**src/rtl/fetch_stage.sv**
```systemverilog
// Instruction fetch: owns the PC, issues one read at a time, and holds the
// fetched word in IF/ID with a one-entry skid buffer for decode stalls.
module fetch_stage #(
  parameter int WIDTH = 32,
  parameter int INSTRUCTIONWIDTH = 24,
  parameter int OPCODEWIDTH = 4,
  parameter int PC_STEP = 1,
  parameter logic [OPCODEWIDTH-1:0] HALT_OPCODE = 4'hF
) (
  input  logic                        clock,
  input  logic                        reset,
  input  logic                        startIO,
  input  logic                        stall,
  input  logic                        branchTaken,
  input  logic [WIDTH-1:0]            branchTarget,
  output logic                        imemReq,
  output logic [WIDTH-1:0]            imemAddr,
  input  logic                        imemGrant,
  input  logic                        imemRvalid,
  input  logic [INSTRUCTIONWIDTH-1:0] imemRdata,
  output logic [INSTRUCTIONWIDTH-1:0] instruction,
  output logic                        instrValid,
  output logic [WIDTH-1:0]            pcOut,
  output logic [WIDTH-1:0]            pcPlus,
  output logic                        halted
);

  localparam logic [WIDTH-1:0] STEP = WIDTH'(PC_STEP);

  typedef enum logic [1:0] {
    S_IDLE,
    S_REQ,
    S_WAIT,
    S_HALT
  } state_t;

  typedef struct packed {
    logic [INSTRUCTIONWIDTH-1:0] instr;
    logic [WIDTH-1:0]            pc;
    logic [WIDTH-1:0]            pcPlus;
  } ifid_t;

  state_t           r_state;
  logic [WIDTH-1:0] r_pc;
  logic             r_kill;
  logic             r_halted;
  ifid_t            r_ifid;
  logic             r_valid;
  ifid_t            r_skid;
  logic             r_skidValid;

  logic  w_req;
  logic  w_grant;
  logic  w_branch;
  logic  w_deliver;
  logic  w_free;
  logic  w_isHalt;
  ifid_t w_new;

  // A full skid buffer blocks new requests so the one outstanding
  // response can never find both IF/ID and the skid occupied.
  assign w_req     = (r_state == S_REQ) && !r_skidValid;
  assign w_grant   = w_req && imemGrant;
  assign w_branch  = branchTaken && (r_state != S_HALT);
  assign w_deliver = (r_state == S_WAIT) && imemRvalid
                     && !r_kill && !w_branch;
  assign w_free    = !r_valid || !stall;
  assign w_isHalt  =
    imemRdata[INSTRUCTIONWIDTH-1 -: OPCODEWIDTH] == HALT_OPCODE;
  assign w_new     = '{instr: imemRdata, pc: r_pc, pcPlus: r_pc + STEP};

  always_ff @(posedge clock) begin
    if (reset) begin
      r_state  <= S_IDLE;
      r_pc     <= '0;
      r_kill   <= 1'b0;
      r_halted <= 1'b0;
    end else begin
      unique case (r_state)
        S_IDLE: begin
          if (w_branch) r_pc <= branchTarget;
          if (startIO) r_state <= S_REQ;
        end
        S_REQ: begin
          if (w_branch) begin
            r_pc <= branchTarget;
            if (w_grant) begin
              r_kill  <= 1'b1;
              r_state <= S_WAIT;
            end
          end else if (w_grant) begin
            r_state <= S_WAIT;
          end
        end
        S_WAIT: begin
          if (w_branch) begin
            r_pc <= branchTarget;
            if (imemRvalid) begin
              r_kill  <= 1'b0;
              r_state <= S_REQ;
            end else begin
              r_kill <= 1'b1;
            end
          end else if (imemRvalid) begin
            if (r_kill) begin
              r_kill  <= 1'b0;
              r_state <= S_REQ;
            end else begin
              r_pc     <= r_pc + STEP;
              r_state  <= w_isHalt ? S_HALT : S_REQ;
              r_halted <= w_isHalt;
            end
          end
        end
        S_HALT: begin
          r_state <= S_HALT;
        end
        default: r_state <= S_IDLE;
      endcase
    end
  end

  always_ff @(posedge clock) begin
    if (reset) begin
      r_ifid      <= '0;
      r_valid     <= 1'b0;
      r_skid      <= '0;
      r_skidValid <= 1'b0;
    end else if (w_branch) begin
      r_valid     <= 1'b0;
      r_skidValid <= 1'b0;
    end else if (w_free) begin
      if (r_skidValid) begin
        r_ifid      <= r_skid;
        r_valid     <= 1'b1;
        r_skidValid <= 1'b0;
      end else if (w_deliver) begin
        r_ifid  <= w_new;
        r_valid <= 1'b1;
      end else begin
        r_valid <= 1'b0;
      end
    end else if (w_deliver) begin
      r_skid      <= w_new;
      r_skidValid <= 1'b1;
    end
  end

  assign imemReq     = w_req;
  assign imemAddr    = r_pc;
  assign instruction = r_ifid.instr;
  assign instrValid  = r_valid;
  assign pcOut       = r_ifid.pc;
  assign pcPlus      = r_ifid.pcPlus;
  assign halted      = r_halted;

endmodule

```
**config.mk**
```make
export PLATFORM = asap7
export DESIGN_NAME = fetch_stage
export DESIGN_NICKNAME = d
export VERILOG_FILES = /design/src/rtl/fetch_stage.sv
export SDC_FILE = /design/constraint.sdc
export NUM_CORES = 1
export LEC_CHECK = 0
export BUFFER_PORTS_ARGS = -buffer_cell BUFx2_ASAP7_75t_R
export CAP_MARGIN = 20
export CORE_ASPECT_RATIO = 1.75
export CORE_MARGIN = 1.5
export CORE_UTILIZATION = 52
export CORNER = TC
export CTS_CLUSTER_DIAMETER = 8
export DETAILED_ROUTE_END_ITERATION = 12
export PLACE_DENSITY = 0.78
export RECOVER_POWER = 25
export SETUP_SLACK_MARGIN = 20.0
export SLEW_MARGIN = 20
export SYNTH_ARGS = -nofsm -noshare
export SYNTH_HDL_FRONTEND = slang
export SYNTH_SLANG_ARGS = --single-unit
```
**constraint.sdc**
```tcl
# times in ps, capacitances in fF
create_clock -name clock -period 335 [get_ports clock]
set_input_delay 33.5 -clock clock [delete_from_list [all_inputs] [get_ports clock]]
set_output_delay 33.5 -clock clock [all_outputs]
set_load 5 [all_outputs]
```
Word-level counts from Yosys, hierarchy flattened
Cells that the tools add are included.

storage, ports and cells
  register bits = 214
  latch bits = 0
  bits in writable memories = 0
  memory bits (read-only) = 0
  input bits = 63
  logic and storage cells = 76
  memories = 0

cells by class
  add/subtract/negate cells = 1
  multiply operators = 0
  div/mod/pow operators = 0
  $lt $le $gt $ge = 0
  equal/unequal tests = 12
  shift operators = 0
  multiplexer cells = 23
  bitwise logic cells = 3
  reduce and logical (&&, ||, !) cells = 25

operator list
  kind                     count
  $mux W88                 2
  $mux W32                 4
  $pmux W32 S2             1
  $add A32 B1 Y32 const B  1
  $mux W2                  7
  $reduce_and A4 Y1        3
  $ne A2 B2 Y1 const B     5
  $reduce_and A3 Y1        3
  $pmux W2 S4              1
  $mux W1                  7
  $logic_and A1 B1 Y1      6
  $ne A3 B3 Y1 const B     2
  $reduce_bool A2 Y1       3
  $logic_not A1 Y1         5
  $eq A2 B2 Y1 const B     2
  $eq A4 B4 Y1 const B     1
  $reduce_or A2 Y1         2
  $not A1 Y1               3
  $reduce_or A3 Y1         1
  $eq A2 B1 Y1 const B     1
  $logic_not A2 Y1         1
  $ne A2 B1 Y1 const B     1
  $pmux W1 S2              1
  $logic_or A1 B1 Y1       1

Logic depth before layout (Yosys ltp)
Gate-level depths: netlist of the first run.

  depth in word-level cells = 6
  depth in mapped cells = 10

Worst setup path after synthesis of the first run
Ideal clock, no wire load.

  path kind = register -> register
  start = register r_pc[4] (netlist: imemAddr[4])
  end = register r_pc[21] (netlist: imemAddr[21])
  setup time = 20.4 ps
  arrival = 330.1 ps
  required time = 314.6 ps
  slack = -15.5 ps
  cell stages (with the launch flop) = 9
  path buffers = 2
  clock period less this slack = 350.5 ps
  path through = DFFHQNx1 OR5x1 BUFx3 OR4x2 BUFx6f OR3x1 AO21x2 OA211x2 AOI211x1

between the ends
  longest elaborated chain between the ends = 5

RTL lines
  what                    line  RTL
  from (decl)             44    logic [WIDTH-1:0] r_pc;
  from (signal assigned)  81    if (w_branch) r_pc <= branchTarget;
  from (signal assigned)  86    r_pc <= branchTarget;
  from (signal assigned)  97    r_pc <= branchTarget;
  $add A32 B1 Y32         109   r_pc <= r_pc + STEP;
  $mux W32                105   if (r_kill) begin
  $mux W32                104   end else if (imemRvalid) begin
  $mux W32                96    if (w_branch) begin
  $pmux W32 S2            79    unique case (r_state)

No other way between the ends. The select of a mux whose other input is x is not followed.
A chain may end at the register's enable or synchronous reset.

Worst setup path in the final report of the first run
  start = register r_pc[4] (netlist: imemAddr[4])
  end = register r_pc[18] (netlist: imemAddr[18])

Same word-level chain as after synthesis.

==> results of run 1 <==
[per-stage QoR]
step	setup WS (ps)	hold slack [ps]
2_1_floorplan	-15.5	47.2
3_3_place_gp	2.07	58.0
3_5_place_dp	-1.13	57.7
4_1_cts	-7.67	0.772
5_1_grt	-8.56	1.13
6_report	-3.97	3.36
[report_power, final]
part	switching, µW	total (µW)	internal, µW
Clock	259	541	282
Sequential	16.1	805	789
Combinational	151	257	107
Total	426	1600	1180
[synth_stat cells, types with 7 or more instances]
| cell type | number | area share [%] |
|---|---|---|
| OA21x2 | 39 | 2.6 |
| AOI211x1 | 70 | 7.9 |
| AO21x1 | 45 | 2.5 |
| DFFHQNx1 | 214 | 40 |
| OA211x2 | 170 | 13 |
| NAND2x1 | 135 | 7.6 |
| INVx1 | 139 | 3.9 |
| OR4x1 | 13 | 0.86 |
| OR3x1 | 28 | 1.6 |
| OR2x2 | 41 | 2.3 |
| AOI21x1 | 12 | 0.90 |
| AND3x1 | 14 | 0.79 |
| AO221x1 | 8 | 0.75 |
| NOR2x1 | 22 | 1.2 |
| AND4x1 | 8 | 0.53 |
| AO22x1 | 7 | 0.59 |
| XNOR2x2 | 14 | 1.4 |
| OAI21x1 | 25 | 1.9 |
| BUFx2 | 130 | 6.1 |
| AND2x2 | 17 | 0.96 |
[critical path, delay by kind of cell, from the launching register on]
family	cells	cell delay (ps)
compound gates	3	78
simple gates	3	155
flops	1	53
buf+inv	1	30
[state kept, by name, indices dropped and copies added (netlist names)]
signal / cells
halted: 1
imemAddr: 32
instrValid: 1
instruction: 24
pcOut: 32
pcPlus: 32
r_kill: 1
r_skid: 88
r_skidValid: 1
r_state: 2
[area by class of cell]
type / count / share of cell area (%)
Inverter: 139 / 3.41
Clock buffer: 17 / 2.48
Multi-Input combinational cell: 690 / 42.7
Timing Repair Buffer: 310 / 14.0
Clock inverter: 1 / 0.0566
Sequential cell: 214 / 34.6
Tap cell: 168 / 2.72
[layout by cell type, fill, tap and decap left out, types with 5 or more instances in the layout]
| cell | synthesis | routed |
|---|---|---|
| BUFx16f | 0 | 10 |
| OR2x2 | 41 | 41 |
| AND4x1 | 8 | 8 |
| INVx1 | 139 | 136 |
| BUFx3 | 3 | 58 |
| AND2x2 | 17 | 17 |
| BUFx2 | 130 | 231 |
| AO21x1 | 45 | 43 |
| OR3x1 | 28 | 27 |
| AND3x1 | 14 | 13 |
| DFFHQNx1 | 214 | 213 |
| OAI21x1 | 25 | 25 |
| OR4x1 | 13 | 13 |
| AOI211x1 | 70 | 70 |
| AOI21x1 | 12 | 12 |
| AO221x1 | 8 | 7 |
| NAND2x1 | 135 | 135 |
| AO22x1 | 7 | 5 |
| OA21x2 | 39 | 39 |
| OA211x2 | 170 | 170 |
| BUFx4f | 0 | 5 |
| NOR2x1 | 22 | 19 |
| BUFx6f | 1 | 13 |
| XNOR2x2 | 14 | 14 |
[cell families after synthesis]
kind of cell           synth area share (%)
flip-flops                             40.3
XOR/XNOR                               1.67
buffers and inverters                  10.3
AND/OR/NAND/NOR                        16.8
AO/OA/AOI/OAI                          31.0
[routing by layer]
metal / vias up / track usage [%] / wire, µm
M4: 86 / 2.45 / 343
M3: 743 / 21.8 / 1850
M5: 0 / 2.12 / 92
M6: 0 / 0 / 0
M1: 4409 / - / -
M7: - / 0 / 0
M2: 6245 / 23.0 / 1360
[how the worst max path moves through the flow]
stage | startpoint | endpoint | slack (ps) | depth (start not counted)
floorplan | imemAddr[4] | imemAddr[21] | -15 | 8
global placement | imemAddr[4] | pcPlus[24] | 2 | 7
detailed placement | imemAddr[4] | pcPlus[24] | -1 | 7
CTS | imemAddr[0] | imemAddr[24] | -8 | 7
global route | imemAddr[3] | imemAddr[18] | -9 | 7
finish | imemAddr[4] | imemAddr[18] | -4 | 7
[timing repair]
action,4_1_cts,5_1_grt
hold endpoints to repair,67,0
pin swaps,20,16
hold buffers,44,0
setup buffers,5,11
gates cloned,0,1
gates resized for setup,15,8
endpoints found under the setup margin,82,82
==> qor.yml, run 1 <==
pwr:
  p_leak_uw: 0.177
  power_uw: 1600
  p_per_area_mw_per_mm2: 8890
  vdd_drop_max_v: 0.00392
floorplan:
  initial_core_util_pct: 52.5
  die_h_um: 25.8
  core_area_um2: 295
  die_w_um: 16.0
  dieArea_um2: 414
  ios: 186
  rows: 84
critical_path:
  start_kind: "flop"
  rrSetupSlack_ps: -4
  critPathCaptureType: "flop"
  path_cells: "OR5x1 > OR4x2 > BUFx6f > OR4x1 > AO21x1 > OA211x2 > AOI211x1"
  r2r_start: "imemAddr[4]"
  cpPeakStageDelay_ps: 62
  reg2reg_to: "imemAddr[18]"
  crit_type: "flop to flop"
  r2r_cells: 7
  cpMaxStageDelayCell: "OR4x2"
  critPathRequiredTime_ps: 394
  crit_arrival_ps: 398
  worstPathMaxFanout: 8
drt:
  drt_iter0_drc: 199
  wl_per_cell_um: 2.37
  vias_per_cell: 7.46
  drt-total-wl_um: 3650
  drt_first_pass_iters: 4
  drc: 0
  vias: 11500
  drtAntennaViolNets: 0
logic_synthesis:
  yosysWarnings: 1
  ys_seq_area_share_pct: 40.3
  ys_ff_latch: 214
  synth-main-ff-cell: "DFFHQNx1"
  synthCells: 1177
  syn_avg_cell_area_um2: 0.132
  syn_area_um2: 155
  synthDistinctLibCells: 34
  syn_nets: 1240
  async_flop_share_pct: 0
hold_path:
  hold_depth: 4
  hp-start: "branchTarget[4]"
  min_path_type: "primary input to flop"
  min_to: "imemAddr[4]"
sta:
  final.min_clock_period_ps: 339
  slew_viol_final: 0
  tightest_slew_ps: 163
  period_share_pct: 101
  setup-tns-final_ps: -9.00
  slew_headroom_pct: 49.0
  fmax_mhz: 2950
  skew_ps: 6.28
  setup_ws_ps: -3.97
  setup_viol: 4
  timing.final.hold_violations: 0
  rsz0062_at_grt: "true"
finish:
  antenna_cells: 0
  finalInstanceArea_um2: 180
  final_cell_count_no_fill: 1539
  layout-drive-gt1-share_pct: 46.0
  ff_latch_area_um2: 62.4
  multi_input_area_um2: 77.1
  fillers: 1488
  synthToLayoutAreaGrowth_pct: 16.4
  finalNetCount: 1431
  final_core_util_pct: 61.1
grt:
  grt_use_total_pct: 10.2
  overflow: 0
  grt_pass1_vias: 10500
  grt_max_degree: 56
  grt_pass1_wl_um: 5670
flow_run:
  max_cap_violations: 0
clock_tree:
  root_buffer: "BUFx8"
  cts_tree: "built"
  clk_latency_ps: 79
  cts_max_level: 1
  cts_sinks: 214
  path_clk_slew_ps: 16
  clk_path_buf_depth: 3
  cts_buffers: 13
placed_design:
  gp_routability_congestion: 0.558
  portBuffers: 185
  post-dp-hpwl_um: 2490
  place_area_um2: 170
  dp.cells: 1460
run_status:
  violations: "setup timing"
  status: "finished, violations left"
No activity file was read; power rests on OpenSTA's default activity.
==> inputs of run 2 (changes only) <==
==> constraint.sdc (replaced) <==
# times in ps, capacitances in fF
create_clock -name clock -period 335 [get_ports clock]
set_input_delay 67 -clock clock [delete_from_list [all_inputs] [get_ports clock]]
set_output_delay 67 -clock clock [all_outputs]
set_load 5 [all_outputs]
==> run 2 against run 1 <==
Effect of this change:
- cell area up 0.52%
- global-route usage down 0.076 points
- critical path type unchanged
- the flow still finishes with violations (setup timing)
- worst hold slack better by 14 ps
- sequential cell count unchanged
- sequential power about the same
- routed wire length up 2.8%
- sequential share of layout area down 0.17 points
- critical endpoint unchanged
- critical path depth unchanged
==> qor.yml, run 2 (synthesized netlist as in run 1, its figures left out) <==
grt:
  grt_pass1_wl_um: 5570  # -1.7%
  overflow: 0  # unchanged
  grt_max_degree: 67  # +20%
  grt_use_total_pct: 10.2  # -0.076 points
  grt_pass1_vias: 10400  # -1.2%
clock_tree:
  cts_buffers: 12  # -1
  cts_sinks: 214  # unchanged
  root_buffer: "BUFx8"
  cts_max_level: 1  # unchanged
  clk_path_buf_depth: 3  # unchanged
  ctsHoldBuffers: 0  # -100%
  cts_tree: "built"
  clk_latency_ps: 81  # +2 ps
  path_clk_slew_ps: 19  # +2 ps
floorplan:
  die_h_um: 25.8  # unchanged
  rows: 84  # unchanged
  core_area_um2: 295  # unchanged
  dieArea_um2: 414  # unchanged
  ios: 186  # unchanged
  die_w_um: 16.0  # unchanged
  initial_core_util_pct: 52.5  # unchanged
finish:
  synthToLayoutAreaGrowth_pct: 17.0
  antenna_cells: 0  # unchanged
  largest-register: "r_skid"
  fillers: 1532  # +3.0%
  layout.cells.most_common: "DFFHQNx1"
  finalNetCount: 1409  # -1.5%
  layout-drive-gt1-share_pct: 45.1  # -0.83 points
  final_cell_mix: "212 x DFFHQNx1, 189 x BUFx2, 170 x OA211x2"
  largest_reg_flops: 88  # unchanged
  multi_input_area_um2: 77.0  # about the same
  ff_latch_area_um2: 62.4  # about the same
critical_path:
  reg2reg_to: "imemAddr[18]"
  r2r_cells: 7  # unchanged
  r2r_start: "imemAddr[0]"
  worstPathMaxFanout: 7  # -1
  critPathCaptureType: "flop"
  start_kind: "flop"
  critPathRequiredTime_ps: 392  # -2 ps
  rrSetupSlack_ps: -4  # about the same
  crit_arrival_ps: 396  # -2 ps
  crit_type: "flop to flop"
sta:
  skew_ps: 7.08  # +0.801 ps
  tightest_slew_ps: 235  # +71.8 ps
  whs_ps: 17.5  # +14.1 ps
  slew_headroom_pct: 26.6  # -22 points
  slew_viol_final: 0  # unchanged
  rsz0062_at_grt: "true"
  period_share_pct: 101  # about the same
  setup_viol: 3  # -1
  timing.final.hold_violations: 0  # unchanged
  fmax_mhz: 2950  # about the same
  setup_ws_ps: -4.15  # -0.186 ps
  final.min_clock_period_ps: 339  # +0.186 ps
placed_design:
  post-dp-hpwl_um: 2520  # +1.2%
  pre_cts_ws_ps: -2.25  # -1.11 ps
  portBuffers: 185  # unchanged
  gp_routability_congestion: 0.563  # +0.77%
run_status:
  violations: "setup timing"
  status: "finished, violations left"
drt:
  drt_first_pass_iters: 4  # unchanged
  vias_per_cell: 7.46  # about the same
  vias: 11300  # -1.2%
  drc: 0  # unchanged
  drt-total-wl_um: 3750  # +2.8%
  wl_per_cell_um: 2.47  # +4.1%
  drt_iter0_drc: 292  # +47%
  drtAntennaViolNets: 0  # unchanged
hold_path:
  min_to: "imemAddr[24]"
  hold_depth: 3  # -1
  min_path_type: "primary input to flop"
  hp-start: "branchTarget[24]"
pwr:
  p_per_area_mw_per_mm2: 8770  # -1.4%
  vdd_drop_max_v: 0.00355  # -9.3%
  p_leak_uw: 0.185  # +4.5%
  power_uw: 1590  # -0.90%
flow_run:
  max_cap_violations: 0  # unchanged
## run 2: cell count changes in the layout (fill, tap and decap cells not counted), moves of 2 or more
cell and delta:
BUFx4 +2, NOR2x2 -2, BUFx6f +9, BUFx2 -42, NOR2x1 +2, BUFx16f +4, BUFx4f -4, BUFx3 +10
## run 2: through the flow
stage	instances	cell area [µm²]	util [%]	TNS, ps
final	1520	181	61.4	-6.58
after global routing	1520	181	61.4	-47.1
after CTS	1499	178	60.3	-0.319
after detailed placement	1471	172	58.2	-2.25
after global placement	1471	172	58.2	0
after floorplan	1177	155	-	-125
## run 2: worst max-delay path, stage by stage, from the launching register on
cell and delay (ps):
DFFHQNx1 54, OR5x1 55, OR4x2 61, BUFx6f 30, OR4x1 36, AO21x1 28
OA211x2 34, AOI211x1 15
## run 2: report_power, final
| group | leakage, µW | switching, µW | internal, µW |
|---|---|---|---|
| Sequential | 0.0473 | 15.7 | 787 |
| Combinational | 0.131 | 150 | 105 |
| Clock | 0.00678 | 263 | 268 |
## run 2: per-layer routing
| metal | track usage [%] | vias to the layer above | wire length (µm) |
|---|---|---|---|
| M7 | 0 | - | 0 |
| M6 | 0 | 0 | 0 |
| M5 | 2.03 | 0 | 98 |
| M4 | 2.49 | 108 | 364 |
| M3 | 21.8 | 664 | 1920 |
| M2 | 22.6 | 6201 | 1370 |
| M1 | - | 4367 | - |
## run 2: repair_timing
action                     4_1_cts  5_1_grt
cloned                           1        7
pin swaps                       21       25
resized for setup               10       14
setup endpoints to repair       41      101
setup buffers                    7       14
## run 2: worst max path at each step
stage,startpoint,end,slack (ps),depth (start not counted)
2_1_floorplan,imemAddr[4],imemAddr[21],-15,8
3_3_place_gp,imemAddr[4],pcPlus[16],0.07,7
3_5_place_dp,imemAddr[4],pcPlus[16],-2,7
4_1_cts,imemAddr[4],imemAddr[18],-0.3,7
5_1_grt,imemAddr[0],imemAddr[18],-8,7
6_report,imemAddr[0],imemAddr[18],-4,7
## run 2: area by class of cell
| cell class | count | area share, % |
|---|---|---|
| multi-input cells | 690 | 42.5 |
| clock buffers | 18 | 2.36 |
| well taps | 168 | 2.70 |
| clock inverters | 2 | 0.249 |
| flip-flops and latches | 214 | 34.5 |
| inverters | 139 | 3.39 |
| repair buffers | 289 | 14.4 |
==> inputs of run 3 (changes only) <==
--- a/config.mk
+++ b/config.mk
@@ -13,9 +13,10 @@
 export CORNER = TC
 export CTS_CLUSTER_DIAMETER = 8
 export DETAILED_ROUTE_END_ITERATION = 12
-export PLACE_DENSITY = 0.78
+export PLACE_DENSITY = 0.88
 export RECOVER_POWER = 25
 export SETUP_SLACK_MARGIN = 20.0
+export SKIP_CTS_REPAIR_TIMING = 1
 export SLEW_MARGIN = 20
 export SYNTH_ARGS = -nofsm -noshare
 export SYNTH_HDL_FRONTEND = slang
==> run 3 against run 2 <==
Effect of this change:
- the run now ends clean
- maximum frequency is 2.1% higher
- count of clock-buffer cells in the layout stayed put
- critical endpoint is now pcPlus[19]
- critical path depth stayed put
- routed wire length is 0.24% lower
- cell count is 0.79% lower
- power is 1.7% higher
- worst setup slack better by 6.9 ps
- first-iteration DRC count is 24% lower
==> qor.yml, run 3 (synthesized netlist as in run 1, its figures left out) <==
sta:
  setup_viol: 0  # -3
  setup-tns-final_ps: 0  # +6.58 ps
  slew_headroom_pct: 47.6  # +21 points
  timing.final.hold_violations: 0  # unchanged
  whs_ps: 15.3  # -2.12 ps
  tightest_slew_ps: 168  # -67.3 ps
  final.min_clock_period_ps: 332  # -6.92 ps
  period_share_pct: 99.2  # -2.1 points
  skew_ps: 7.97  # +0.889 ps
  fmax_mhz: 3010  # +2.1%
  slew_viol_final: 0  # unchanged
  rsz0062_at_grt: "true"
clock_tree:
  cts_sinks: 214  # unchanged
  path_clk_slew_ps: 21  # +2 ps
  clk_latency_ps: 82  # about the same
  cts_tree: "built"
  root_buffer: "BUFx8"
  cts_buffers: 13  # +1
  cts_max_level: 1  # unchanged
  clk_path_buf_depth: 3  # unchanged
hold_path:
  min_path_type: "primary input to flop"
  hp-start: "branchTarget[22]"
  hold_depth: 3  # unchanged
  min_to: "imemAddr[22]"
drt:
  vias: 11600  # +1.9%
  wl_m4_um: 402  # +10%
  drt_first_pass_iters: 4  # unchanged
  drt-total-wl_um: 3740  # -0.24%
  drc: 0  # unchanged
  wl_m3_um: 1940  # +1.1%
  wl_per_cell_um: 2.48  # +0.55%
  drtAntennaViolNets: 0  # unchanged
  drt-m2-wl_um: 1280  # -6.3%
  vias_per_cell: 7.66  # +2.7%
  drt_iter0_drc: 222  # -24%
placed_design:
  gp_routability_congestion: 0.568  # +0.94%
  portBuffers: 185  # unchanged
  dp.cells: 1471  # unchanged
  post-dp-hpwl_um: 2590  # +2.9%
grt:
  grtUsagem4_pct: 2.81  # +0.32 points
  busiest_layer: "M3"
  grt_use_total_pct: 10.2  # +0.058 points
  grtUsagem3_pct: 22.3  # +0.41 points
  gr-usage-m2_pct: 21.8  # -0.81 points
  overflow: 0  # unchanged
  grt_pass1_vias: 10500  # +1.6%
  grt_pass1_wl_um: 5640  # +1.1%
  grt_max_degree: 85  # +27%
pwr:
  power_uw: 1620  # +1.7%
  p_per_area_mw_per_mm2: 9030  # +3.0%
  p_leak_uw: 0.178  # -3.9%
  vdd_drop_max_v: 0.00365  # +2.6%
critical_path:
  critPathCaptureType: "flop"
  r2r_start: "imemAddr[4]"
  start_kind: "flop"
  worstPathMaxFanout: 5  # -2
  reg2reg_to: "pcPlus[19]"
  critPathRequiredTime_ps: 406  # +14 ps
  r2r_cells: 7  # unchanged
  rrSetupSlack_ps: 3  # +7 ps
  crit_arrival_ps: 404  # +7 ps
  crit_type: "flop to flop"
finish:
  final_cell_mix: "213 x DFFHQNx1, 187 x BUFx2, 170 x OA211x2"
  largest-register: "r_skid"
  antenna_cells: 0  # unchanged
  final_core_util_pct: 60.6  # -0.75 points
  final_cell_count_no_fill: 1508  # -0.79%
  synthToLayoutAreaGrowth_pct: 15.6
  layout.cells.most_common: "DFFHQNx1"
  largest_reg_flops: 88  # unchanged
  layout-drive-gt1-share_pct: 44.3  # -0.86 points
  finalNetCount: 1397  # -0.85%
  fillers: 1511  # -1.4%
floorplan:
  dieArea_um2: 414  # unchanged
  die_h_um: 25.8  # unchanged
  core_area_um2: 295  # unchanged
  initial_core_util_pct: 52.5  # unchanged
  rows: 84  # unchanged
  die_w_um: 16.0  # unchanged
  ios: 186  # unchanged
run_status:
  status: "completed"
flow_run:
  max_cap_violations: 0  # unchanged
==> run 3: changes by cell type in the layout (fill, tap and decap cells not counted), sizes merged <==
cell | previous run | this run
CKINVDC | 1 | 2
BUF | 307 | 294
==> run 3: cell type report <==
type                    instances  area (µm²)  share of cell area [%]
clock buffers                  18        4.53                    2.53
clock inverters                 3       0.714                   0.399
inverters                     139        6.12                    3.42
multi-input cells             690        76.8                    42.9
flip-flops and latches        214        62.4                    34.9
well taps                     168        4.90                    2.74
repair buffers                276        23.5                    13.1
==> run 3: routing by layer <==
layer,part of all wire (%),vias to the layer above
M1,-,4344
M2,34,6282
M3,52,802
M4,11,127
M5,3.1,0
M6,0,0
M7,0,-
==> run 3: stage by stage <==
stage	setup WS [ps]	cell area, µm²
after floorplan	-15.5	155
after global placement	14.4	172
after detailed placement	10.3	172
after CTS	-29.4	177
after global routing	-3.41	179
final	2.77	179
==> run 3: where the power goes <==
group	switching (µW)	leakage [µW]	internal, µW
clock network	270	0.00732	288
registers	15.0	0.0472	788
logic	151	0.123	104
==> run 3: worst max-delay path by stage <==
| stage | to | from | slack (ps) | cells past startpoint |
|---|---|---|---|---|
| 2_1_floorplan | imemAddr[21] | imemAddr[4] | -15 | 8 |
| 3_3_place_gp | r_skid[58] | imemRvalid | 14 | 8 |
| 3_5_place_dp | r_skid[56] | imemRvalid | 10 | 8 |
| 4_1_cts | imemReq | r_skidValid | -29 | 3 |
| 5_1_grt | imemAddr[18] | imemAddr[4] | -3 | 7 |
| 6_report | pcPlus[19] | imemAddr[4] | 3 | 7 |
==> run 3: critical path, cell delays in order (launching register included) <==
cell and delay [ps]:
DFFHQNx1 54, OR5x1 54, OR4x2 59, BUFx3 32, NOR3x1 26, XNOR2x2 43, AO21x1 20, OA211x2 34
